### config.mk
export PLATFORM = asap7
export DESIGN_NAME = streebog_msg_packer
export DESIGN_NICKNAME = d
export VERILOG_FILES = /design/src/rtl/streebog_pkg.sv /design/src/rtl/streebog_pad.sv /design/src/rtl/streebog_msg_packer.sv
export SDC_FILE = /design/constraint.sdc
export NUM_CORES = 2
export LEC_CHECK = 0
export CAP_MARGIN = 25
export CORE_UTILIZATION = 48
export CORNER = BC
export DETAILED_ROUTE_END_ITERATION = 8
export DONT_BUFFER_PORTS = 1
export PLACE_DENSITY = 0.65
export SLEW_MARGIN = 10
export SYNTH_ARGS = -nofsm -noshare
export SYNTH_HDL_FRONTEND = slang
export SYNTH_SLANG_ARGS = --single-unit
### constraint.sdc
# times in ps, capacitances in fF
create_clock -name clk_i -period 320 [get_ports clk_i]
set_clock_uncertainty 5 [all_clocks]
set_input_delay 0 -clock clk_i [delete_from_list [all_inputs] [get_ports clk_i]]
set_output_delay 0 -clock clk_i [all_outputs]
set_load 2 [all_outputs]
### src/rtl/streebog_pkg.sv
// Shared constants, state encoding and helpers for the Streebog message packer.
package streebog_pkg;

    localparam int N_FULL   = 512;
    localparam int IN_WIDTH = 64;
    localparam int WORDS    = N_FULL / IN_WIDTH;
    localparam int BYTES    = N_FULL / 8;
    localparam int WCNT_W   = $clog2(WORDS);

    // Block emitted for an empty tail: only the 0x01 marker in byte 0.
    localparam logic [N_FULL-1:0] PAD_BLOCK = N_FULL'(1);

    typedef enum logic [1:0] {
        PK_IDLE,
        PK_FILL,
        PK_PAD,
        PK_DRAIN
    } pk_state_t;

    // Byte counts above a full beat are treated as a full beat.
    function automatic logic [3:0] clamp_bytes(input logic [3:0] bytes);
        return (bytes > 4'd8) ? 4'd8 : bytes;
    endfunction

endpackage

### src/rtl/streebog_pad.sv
// Combinational tail padding: keep bytes below L, write 0x01 at byte L, zero the rest.
module streebog_pad
    import streebog_pkg::*;
(
    input  logic [N_FULL-1:0] block_i,
    input  logic [6:0]        len_bytes_i,
    output logic [N_FULL-1:0] block_o,
    output logic [9:0]        len_bits_o
);

    // Per-byte select between message data, the 0x01 marker and zero.
    always_comb begin
        // NOTE: every always_comb output gets a default before any branch, so no latch is inferred.
        block_o = '0;
        for (int i = 0; i < BYTES; i++) begin
            if (7'(i) < len_bytes_i) begin
                block_o[8*i +: 8] = block_i[8*i +: 8];
            end else if (7'(i) == len_bytes_i) begin
                block_o[8*i +: 8] = 8'h01;
            end
        end
    end

    assign len_bits_o = {len_bytes_i, 3'b000};

endmodule

### src/rtl/streebog_msg_packer.sv
// Streebog message packer: 64-bit beats into 512-bit blocks, padded final block,
// two-deep buffering (assembly register plus output register).
module streebog_msg_packer #(
    parameter int DATA_WIDTH = 512,
    parameter int IN_WIDTH   = 64
) (
    input  logic                  clk_i,
    input  logic                  rst_i,
    input  logic [IN_WIDTH-1:0]   in_data_i,
    input  logic [3:0]            in_bytes_i,
    input  logic                  in_last_i,
    input  logic                  in_valid_i,
    output logic                  in_ready_o,
    output logic [DATA_WIDTH-1:0] message_o,
    output logic                  mes_last_o,
    output logic [9:0]            mes_last_len_o,
    output logic                  mes_valid_o,
    input  logic                  mes_ready_i,
    output logic                  fsm_start_req_o
);
    import streebog_pkg::*;

    pk_state_t         state_q, state_d;
    logic [WCNT_W-1:0] wcnt_q, wcnt_d;
    logic [N_FULL-1:0] asm_q, asm_d;
    logic              asm_full_q, asm_full_d;
    logic              asm_last_q, asm_last_d;
    logic [9:0]        asm_len_q, asm_len_d;
    logic [N_FULL-1:0] msg_q, msg_d;
    logic              out_valid_q, out_valid_d;
    logic              out_last_q, out_last_d;
    logic [9:0]        out_len_q, out_len_d;
    logic              start_q, start_d;
    logic              hold_q, hold_d;

    logic              beat_acc;
    logic              out_acc;
    logic              out_free;
    logic [3:0]        beat_bytes;
    logic [6:0]        total_bytes;
    logic              full_block;
    logic              short_last;
    logic              block_done;
    logic [N_FULL-1:0] merged;
    logic [N_FULL-1:0] padded;
    logic [9:0]        padded_len;
    logic [N_FULL-1:0] nb_data;
    logic              nb_last;
    logic [9:0]        nb_len;

    // Beats are taken only while filling, with no parked block and not in the
    // one-cycle gap that lets the core see fsm_start_req drop.
    assign in_ready_o = !rst_i && (state_q == PK_IDLE || state_q == PK_FILL)
                        && !asm_full_q && !hold_q;
    assign beat_acc   = in_valid_i && in_ready_o;
    assign out_acc    = out_valid_q && mes_ready_i;
    assign out_free   = !out_valid_q || mes_ready_i;

    // L = bytes of the current block including this beat; non-last beats are full.
    assign beat_bytes  = in_last_i ? clamp_bytes(in_bytes_i) : 4'd8;
    assign total_bytes = 7'({wcnt_q, 3'b000}) + 7'(beat_bytes);
    assign full_block  = (total_bytes == 7'd64);
    assign short_last  = in_last_i && !full_block;
    assign block_done  = full_block || short_last;

    // Current assembly contents with the incoming beat dropped into its word slot.
    always_comb begin
        merged = asm_q;
        merged[wcnt_q*IN_WIDTH +: IN_WIDTH] = in_data_i;
    end

    streebog_pad u_pad (
        .block_i     (merged),
        .len_bytes_i (total_bytes),
        .block_o     (padded),
        .len_bits_o  (padded_len)
    );

    // A block closed by this beat: raw when full, padded when it is a short tail.
    assign nb_data = short_last ? padded : merged;
    assign nb_last = short_last;
    assign nb_len  = short_last ? padded_len : '0;

    // Next-state logic for the packer FSM, the assembly side and the output register.
    always_comb begin
        state_d     = state_q;
        wcnt_d      = wcnt_q;
        asm_d       = asm_q;
        asm_full_d  = asm_full_q;
        asm_last_d  = asm_last_q;
        asm_len_d   = asm_len_q;
        msg_d       = msg_q;
        out_valid_d = out_valid_q;
        out_last_d  = out_last_q;
        out_len_d   = out_len_q;
        start_d     = start_q;
        hold_d      = 1'b0;

        if (out_acc) begin
            out_valid_d = 1'b0;
        end

        if (beat_acc) begin
            start_d = 1'b1;
            asm_d   = merged;
            if (block_done) begin
                wcnt_d = '0;
                if (out_free) begin
                    msg_d       = nb_data;
                    out_valid_d = 1'b1;
                    out_last_d  = nb_last;
                    out_len_d   = nb_len;
                end else begin
                    asm_d      = nb_data;
                    asm_full_d = 1'b1;
                    asm_last_d = nb_last;
                    asm_len_d  = nb_len;
                end
                if (in_last_i) begin
                    state_d = full_block ? PK_PAD : PK_DRAIN;
                end else begin
                    state_d = PK_FILL;
                end
            end else begin
                wcnt_d  = wcnt_q + 1'b1;
                state_d = PK_FILL;
            end
        end else if (asm_full_q && out_free) begin
            msg_d       = asm_q;
            out_valid_d = 1'b1;
            out_last_d  = asm_last_q;
            out_len_d   = asm_len_q;
            asm_full_d  = 1'b0;
        end else if (state_q == PK_PAD && !asm_full_q && out_free) begin
            msg_d       = PAD_BLOCK;
            out_valid_d = 1'b1;
            out_last_d  = 1'b1;
            out_len_d   = '0;
            state_d     = PK_DRAIN;
        end

        if (out_acc && out_last_q) begin
            state_d = PK_IDLE;
            start_d = 1'b0;
            hold_d  = 1'b1;
        end
    end

    // Control and output registers, all cleared by the synchronous reset.
    always_ff @(posedge clk_i) begin
        // NOTE: sequential state is written with non-blocking assignments so every flop samples pre-edge values.
        if (rst_i) begin
            state_q     <= PK_IDLE;
            wcnt_q      <= '0;
            asm_full_q  <= 1'b0;
            asm_last_q  <= 1'b0;
            asm_len_q   <= '0;
            msg_q       <= '0;
            out_valid_q <= 1'b0;
            out_last_q  <= 1'b0;
            out_len_q   <= '0;
            start_q     <= 1'b0;
            hold_q      <= 1'b0;
        end else begin
            state_q     <= state_d;
            wcnt_q      <= wcnt_d;
            asm_full_q  <= asm_full_d;
            asm_last_q  <= asm_last_d;
            asm_len_q   <= asm_len_d;
            msg_q       <= msg_d;
            out_valid_q <= out_valid_d;
            out_last_q  <= out_last_d;
            out_len_q   <= out_len_d;
            start_q     <= start_d;
            hold_q      <= hold_d;
        end
    end

    // Assembly data register.
    always_ff @(posedge clk_i) begin
        // NOTE: wide data storage is left unreset; wcnt_q, asm_full_q and the pad mask decide which bits matter.
        asm_q <= asm_d;
    end

    assign message_o       = msg_q;
    assign mes_last_o      = out_last_q;
    assign mes_last_len_o  = out_len_q;
    assign mes_valid_o     = out_valid_q;
    assign fsm_start_req_o = start_q;

endmodule
Word-level counts from Yosys, hierarchy flattened
Cells that the tools add are included.

Shift operators: 2. Eq/ne operators: 70. $mul: 0. Bitwise logic cells: 1. Reduce and logical (&&, ||, !) cells: 28. $lt $le $gt $ge: 65. Muxes and demuxes: 168. $add $sub $neg: 3. Divide/modulo/power cells: 0.

Operators by type and width (count): two-way mux 512 bit (8); bitwise mux 512 bit (1); two-way mux 8 bit (64); variable shift 64 x 34 -> 512 bit, first input constant (1); indexed part select 64 x 34 -> 512 bit (1); equality test 6 x 7 -> 1 bit, first input constant (32); less-than comparator 6 x 7 -> 1 bit, first input constant (32); equality test 5 x 7 -> 1 bit, first input constant (16); less-than comparator 5 x 7 -> 1 bit, first input constant (16); two-way mux 1 bit (81); two-way mux 10 bit (6); equality test 4 x 7 -> 1 bit, first input constant (8); less-than comparator 4 x 7 -> 1 bit, first input constant (8); negator 9 -> 34 bit (1); equality test 3 x 7 -> 1 bit, first input constant (4); less-than comparator 3 x 7 -> 1 bit, first input constant (4); equality test 2 x 7 -> 1 bit, first input constant (2); less-than comparator 1 x 7 -> 1 bit, first input constant (2); less-than comparator 2 x 7 -> 1 bit, first input constant (2); logical AND 1 bit (10); two-way mux 2 bit (5); AND reduction 3 bit (3); two-way mux 4 bit (2); adder 6 x 4 -> 7 bit (1); 18 further kinds (27).

Bits in registers: 1055. Memories: 0. Logic and storage cells: 349. Input port bits: 73. Bits in latches: 0. Bits in read-only memories: 0. Output and inout port bits: 526. Bits in writable memories: 0.

Longest topological paths before layout
Depth in word-level cells: 11. Mapped depth: 12. Gate-level depth less buffers: 7.

Modules after synthesis
Synthesis repeated with hierarchy kept, for this count alone.

Cell total of the unflattened synthesis: 8882. Area, all modules: 1059.602 µm².

Modules (own cells, without submodules): streebog_msg_packer (cells an instance 8112, area each 989.720 µm², instances 1, sequential area each 307.638 µm²); streebog_pad (cells an instance 770, area each 69.882 µm², instances 1, sequential area each 0.000 µm²).

Worst setup path after synthesis
Ideal clock, no wire load.

Kind: register to register. From: register wcnt_q[0]. To: register asm_q[182]. Data required time: 299.7 ps. Buffers on the path: 4. Library setup time: 15.3 ps. Arrival time: 248.5 ps. Period minus slack after synthesis: 268.8 ps. Path slack: 51.2 ps. Stages on the path, launching flop included: 12. Cells stage by stage: DFFHQNx1 BUFx12f NOR3x2 AO21x2 BUFx6f NOR2x2 AO21x1 BUFx6f NAND3x2 AO21x2 BUFx6f AO32x2.

Word-level cells in the longest chain between the ends: 7. Elaborated cells on any way between the ends: 14. Classes of those cells: add/sub (2); order compare (1); eq/ne (1); shift (2); mux (5); reduce/logical (3).

RTL lines: start, declared (line streebog_msg_packer.sv:24) `logic [WCNT_W-1:0] wcnt_q, wcnt_d;`; start signal, assigned (line streebog_msg_packer.sv:166) `wcnt_q <= wcnt_d;`; negator 9 -> 34 bit or adder 6 x 4 -> 7 bit (tied branches) (line streebog_msg_packer.sv:69, streebog_msg_packer.sv:61); indexed part select 64 x 34 -> 512 bit, or another cell as far along (line streebog_msg_packer.sv:69) `merged[wcnt_q*IN_WIDTH +: IN_WIDTH] = in_data_i;`; bitwise mux 512 bit or logical NOT 1 bit (tied branches) (line streebog_msg_packer.sv:69, streebog_msg_packer.sv:63); two-way mux 8 bit or logical AND 1 bit (tied branches) (line streebog_pad.sv:16, streebog_msg_packer.sv:63); two-way mux 512 bit (line streebog_msg_packer.sv:80) `assign nb_data = short_last ? padded : merged;`; two-way mux 512 bit (line streebog_msg_packer.sv:108) `if (out_free) begin`; two-way mux 512 bit (*) (line streebog_msg_packer.sv:106) `if (block_done) begin`; end signal, assigned (line streebog_msg_packer.sv:182) `asm_q <= asm_d;`; end, declared (line streebog_msg_packer.sv:25) `logic [N_FULL-1:0] asm_q, asm_d;`.

Mark *: on every way between the ends. The rest lies on a longest branch, timed or not. A chain may end at the register's enable or synchronous reset.

Final worst setup path
From: register wcnt_q[0]. To: register msg_q[187], in the netlist message_o[187].

Word-level cells in the longest chain between the ends: 8. Elaborated cells on any way between the ends: 17. Classes of those cells: add/sub (2); order compare (1); eq/ne (2); shift (2); mux (6); reduce/logical (4).

RTL lines: negator 9 -> 34 bit or adder 6 x 4 -> 7 bit (tied branches) (line streebog_msg_packer.sv:69, streebog_msg_packer.sv:61); indexed part select 64 x 34 -> 512 bit, or another cell as far along (line streebog_msg_packer.sv:69); bitwise mux 512 bit or logical NOT 1 bit (tied branches) (line streebog_msg_packer.sv:69, streebog_msg_packer.sv:63); two-way mux 8 bit or logical AND 1 bit (tied branches) (line streebog_pad.sv:16, streebog_msg_packer.sv:63); two-way mux 512 bit (line streebog_msg_packer.sv:80); two-way mux 512 bit (line streebog_msg_packer.sv:108); two-way mux 512 bit (line streebog_msg_packer.sv:106); two-way mux 512 bit (line streebog_msg_packer.sv:103) `if (beat_acc) begin`; end signal, assigned (line streebog_msg_packer.sv:170) `msg_q <= msg_d;`; end, declared (line streebog_msg_packer.sv:29) `logic [N_FULL-1:0] msg_q, msg_d;`.

Several ways; a longest one is shown, not always the timed one. The select of a mux whose other input is x is not followed.

==> flow_summary.toml <==
[floorplanning]
placementRows = 146
die_area_um2 = 1720
fp.dieW_um = 41.5
die_y_um = 41.5
core_um2 = 1560
start_util = 0.481
io_pins = 599

[power]
power_mw = 12.3
p_switching_mw = 3.57
p_sw_frac = 0.291
power.density_nw_per_um2 = 15400
p_int_mw = 8.73
pwr-share-seq = 0.488
leakage_nw = 489
combPwrFrac = 0.196
power_frac_clock = 0.315
max-vdd-ir-drop_uv = 6320

[critical_path]
critPathSlowestCell = "OA211x2"
cp.required_ps = 381
cp_cell_sequence = "BUFx6f > NOR3x2 > BUFx6f > OAI21x1 > OAI21x1 > BUFx6f > BUFx12f > OA211x2 > AOI211x1"
cp-start-kind = "flop"
r2r_slack_ps = -8
cp-end-kind = "flop"
path_class = "reg2reg"
worstReg2RegStart = "wcnt_q[0]$_SDFFE_PP0P_"
r2r-end = "message_o[187]$_SDFFE_PP0P_"
crit_top_cell = "BUFx6f"
cp.arrival_ps = 389
cp_slowest_stage_delay_ps = 52
critPathMaxFanout = 58
crit_start = "wcnt_q[0]$_SDFFE_PP0P_"
r2r.worst_path.cells = 9

[timing]
max_freq_mhz = 3050
grt_setup_unrepaired = "yes"
finalCriticalPeriod_ps = 328
holdWs_ps = 6.88
maxSlewHeadroom = -0.0733
period_share = 1.03
worst_slack_ps = -8.17
max_slew.worst_pin.slew_ps = 343
hold_violations = 0
slew_viol_final = 70
setup_viol_count_final = 25

[drt]
first_pass_iters = 5
routedWlPerCell_um = 4.20
ant_nets = 0
drc = 0
drt-total-wl_um = 27000
viasPerCell = 9.80
drt_iter0_markers = 2363
vias = 63000

[cells_and_area]
area_growth_syn_to_layout_pct = 6.61
nNetsFinal = 6087
layout-drive-gt1-share = 0.306
final_cell_count_no_fill = 6423
n_antenna_cell = 0

[clocking]
clock_latency_ps = 88
clockBufferDepth = 3
cts.htree.levels = 2
path_clk_slew_ps = 17
cts_buffers = 55
cts_tree = "done"
cts_sinks = 1047
ctsRootBufferMaster = "BUFx8"

[global_route]
grt_max_degree = 193
grt_pass1_wl_um = 36300
grt.overflow.total = 0
grt_usage = 0.179
grt_pass1_vias = 50900

[placement]
port_buffers = 0
dp.cells = 5803
gp_routability_congestion = 0.651
dp_hpwl_um = 17100

[outcome]
outcome = "complete, but fails checks"
violations = "slew limit, setup timing"

[worst_hold_path]
whs_path_depth = 6
hold_class = "in2reg"
hold_start = "in_data_i[35]"
hold_path_end = "message_o[35]$_SDFFE_PP0P_"

[synth]
async_flop_share = 0
yosysMostFrequentCell = "DFFHQNx1"
synth_top_area_cell = "DFFHQNx1"
yosys-top-cells-area = "DFFHQNx1 41%, OA211x2 7.4%, AO32x1 6.7%"
avgSynthCellArea_um2 = 0.128
ys_seq_area_frac = 0.408
yosys_register_bits = 1047
synth_ff_type = "DFFHQNx1"
synthTopCellsByCount = "1047 x DFFHQNx1, 1030 x INVx1, 575 x BUFx2"
yosysTopAreaCellShare = 0.408
synth_area_um2 = 749
post_synth_num_cell_types = 51
yosys_warnings = 1
synth_cells = 5869

[flow_run]
maxCapViolations = 0
[layer usage]
layer	part of all wire	routed length (um)	global-route usage	vias to the layer above
M7	0.0021	58	0.00286	-
M1	-	-	-	21300
M3	0.44	11800	0.332	6900
M5	0.067	1810	0.0678	39
M2	0.31	8270	0.392	33700
M6	0.0013	36	0.000829	15
M4	0.19	5080	0.0898	992
[logic make-up (layout without fill, tap and decap cells)]
family          count (synthesis)  after routing  synth area share
compound gates               2408           2408             0.378
xor+xnor                        2              2          0.000428
flops                        1047           1047             0.408
simple gates                  743            743            0.0891
fa+ha+maj                       1              1          0.000175
other cells                     1              4         0.0000584
buf+inv                      1667           1852             0.125
[state kept, by name, summed over array words and instances (netlist names)]
register / flops
asm_len_q: 6
message_o: 512
asm_q: 512
hold_q: 1
asm_last_q: 1
wcnt_q: 3
fsm_start_req_o: 1
state_q: 2
mes_valid_o: 1
mes_last_o: 1
mes_last_len_o: 6
asm_full_q: 1
[placed cells by master, fill, tap and decap left out, types with 5 or more instances in the layout]
cell,netlist,final
DFFHQNx1,1047,1043
AND5x1,5,5
NAND2x2,2,5
OAI21x1,111,111
AND3x1,83,83
AOI221x1,9,9
OA22x2,5,5
NOR2x2,3,5
OR2x2,27,27
AO22x2,7,7
BUFx6f,12,67
BUFx24,0,9
INVx5,0,8
AOI22x1,12,12
OA21x2,220,220
OAI22x1,32,32
BUFx16f,0,52
AO221x1,208,208
INVx1,1030,1030
BUFx3,39,128
OA211x2,475,475
AND4x1,16,16
NOR2x1,185,183
BUFx4f,5,10
AOI21x1,189,189
AOI211x1,74,74
OA33x2,125,125
AO21x1,429,428
OR4x1,8,8
AND2x2,131,131
INVx3,2,8
BUFx8,0,7
OR3x1,76,72
BUFx2,575,516
NAND2x1,199,196
AO32x1,430,430
AO22x1,68,68
[power by group through the flow]
stage,combinational (mW),clock (mW),sequential [mW]
2_1_floorplan,1.87,0,6.14
3_3_place_gp,2.03,0,6.17
3_5_place_dp,2.05,0,6.17
4_1_cts,2.38,3.87,6.01
5_1_grt,2.49,4.00,6.02
6_report,2.41,3.88,6.01
[per-stage QoR]
step | worst slack, ps | setup TNS [ps] | util | area [um^2]
floorplan | 51.2 | 0 | - | 749
detailed placement | 12.1 | 0 | 0.472 | 734
global placement | 15.8 | 0 | 0.472 | 734
CTS | 0.682 | 0 | 0.512 | 797
finish | -8.17 | -130 | 0.513 | 799
global route | -0.778 | -1.07 | 0.513 | 799
[critical path, delay by kind of cell, from the launching register on]
kind	cells	cell delay, ps
compound gates	4	99
buf+inv	4	89
flops	1	43
simple gates	1	17
[worst max-delay path by stage]
stage | to | cells past startpoint
floorplan | asm_q[182]$_DFFE_PP_ | 11
global placement | message_o[117]$_SDFFE_PP0P_ | 8
finish | message_o[187]$_SDFFE_PP0P_ | 9
global route | message_o[189]$_SDFFE_PP0P_ | 9
CTS | message_o[110]$_SDFFE_PP0P_ | 9
detailed placement | message_o[119]$_SDFFE_PP0P_ | 8
[layout make-up]
class	count	area, um^2
clock buffer	78	21.8
clock inverter	22	3.08
fill	7865	757
inverter	1035	45.4
multi-input combinational	3154	351
sequential	1047	305
tap	366	10.7
tie	4	0.175
timing repair buffer	717	61.2
[what timing repair did]
action	4_1_cts	5_1_grt
hold buffers	514	0
setup endpoints to repair	0	88
setup buffers	0	4
hold endpoints to repair	1046	0
Power figures use the tool's default switching activity.
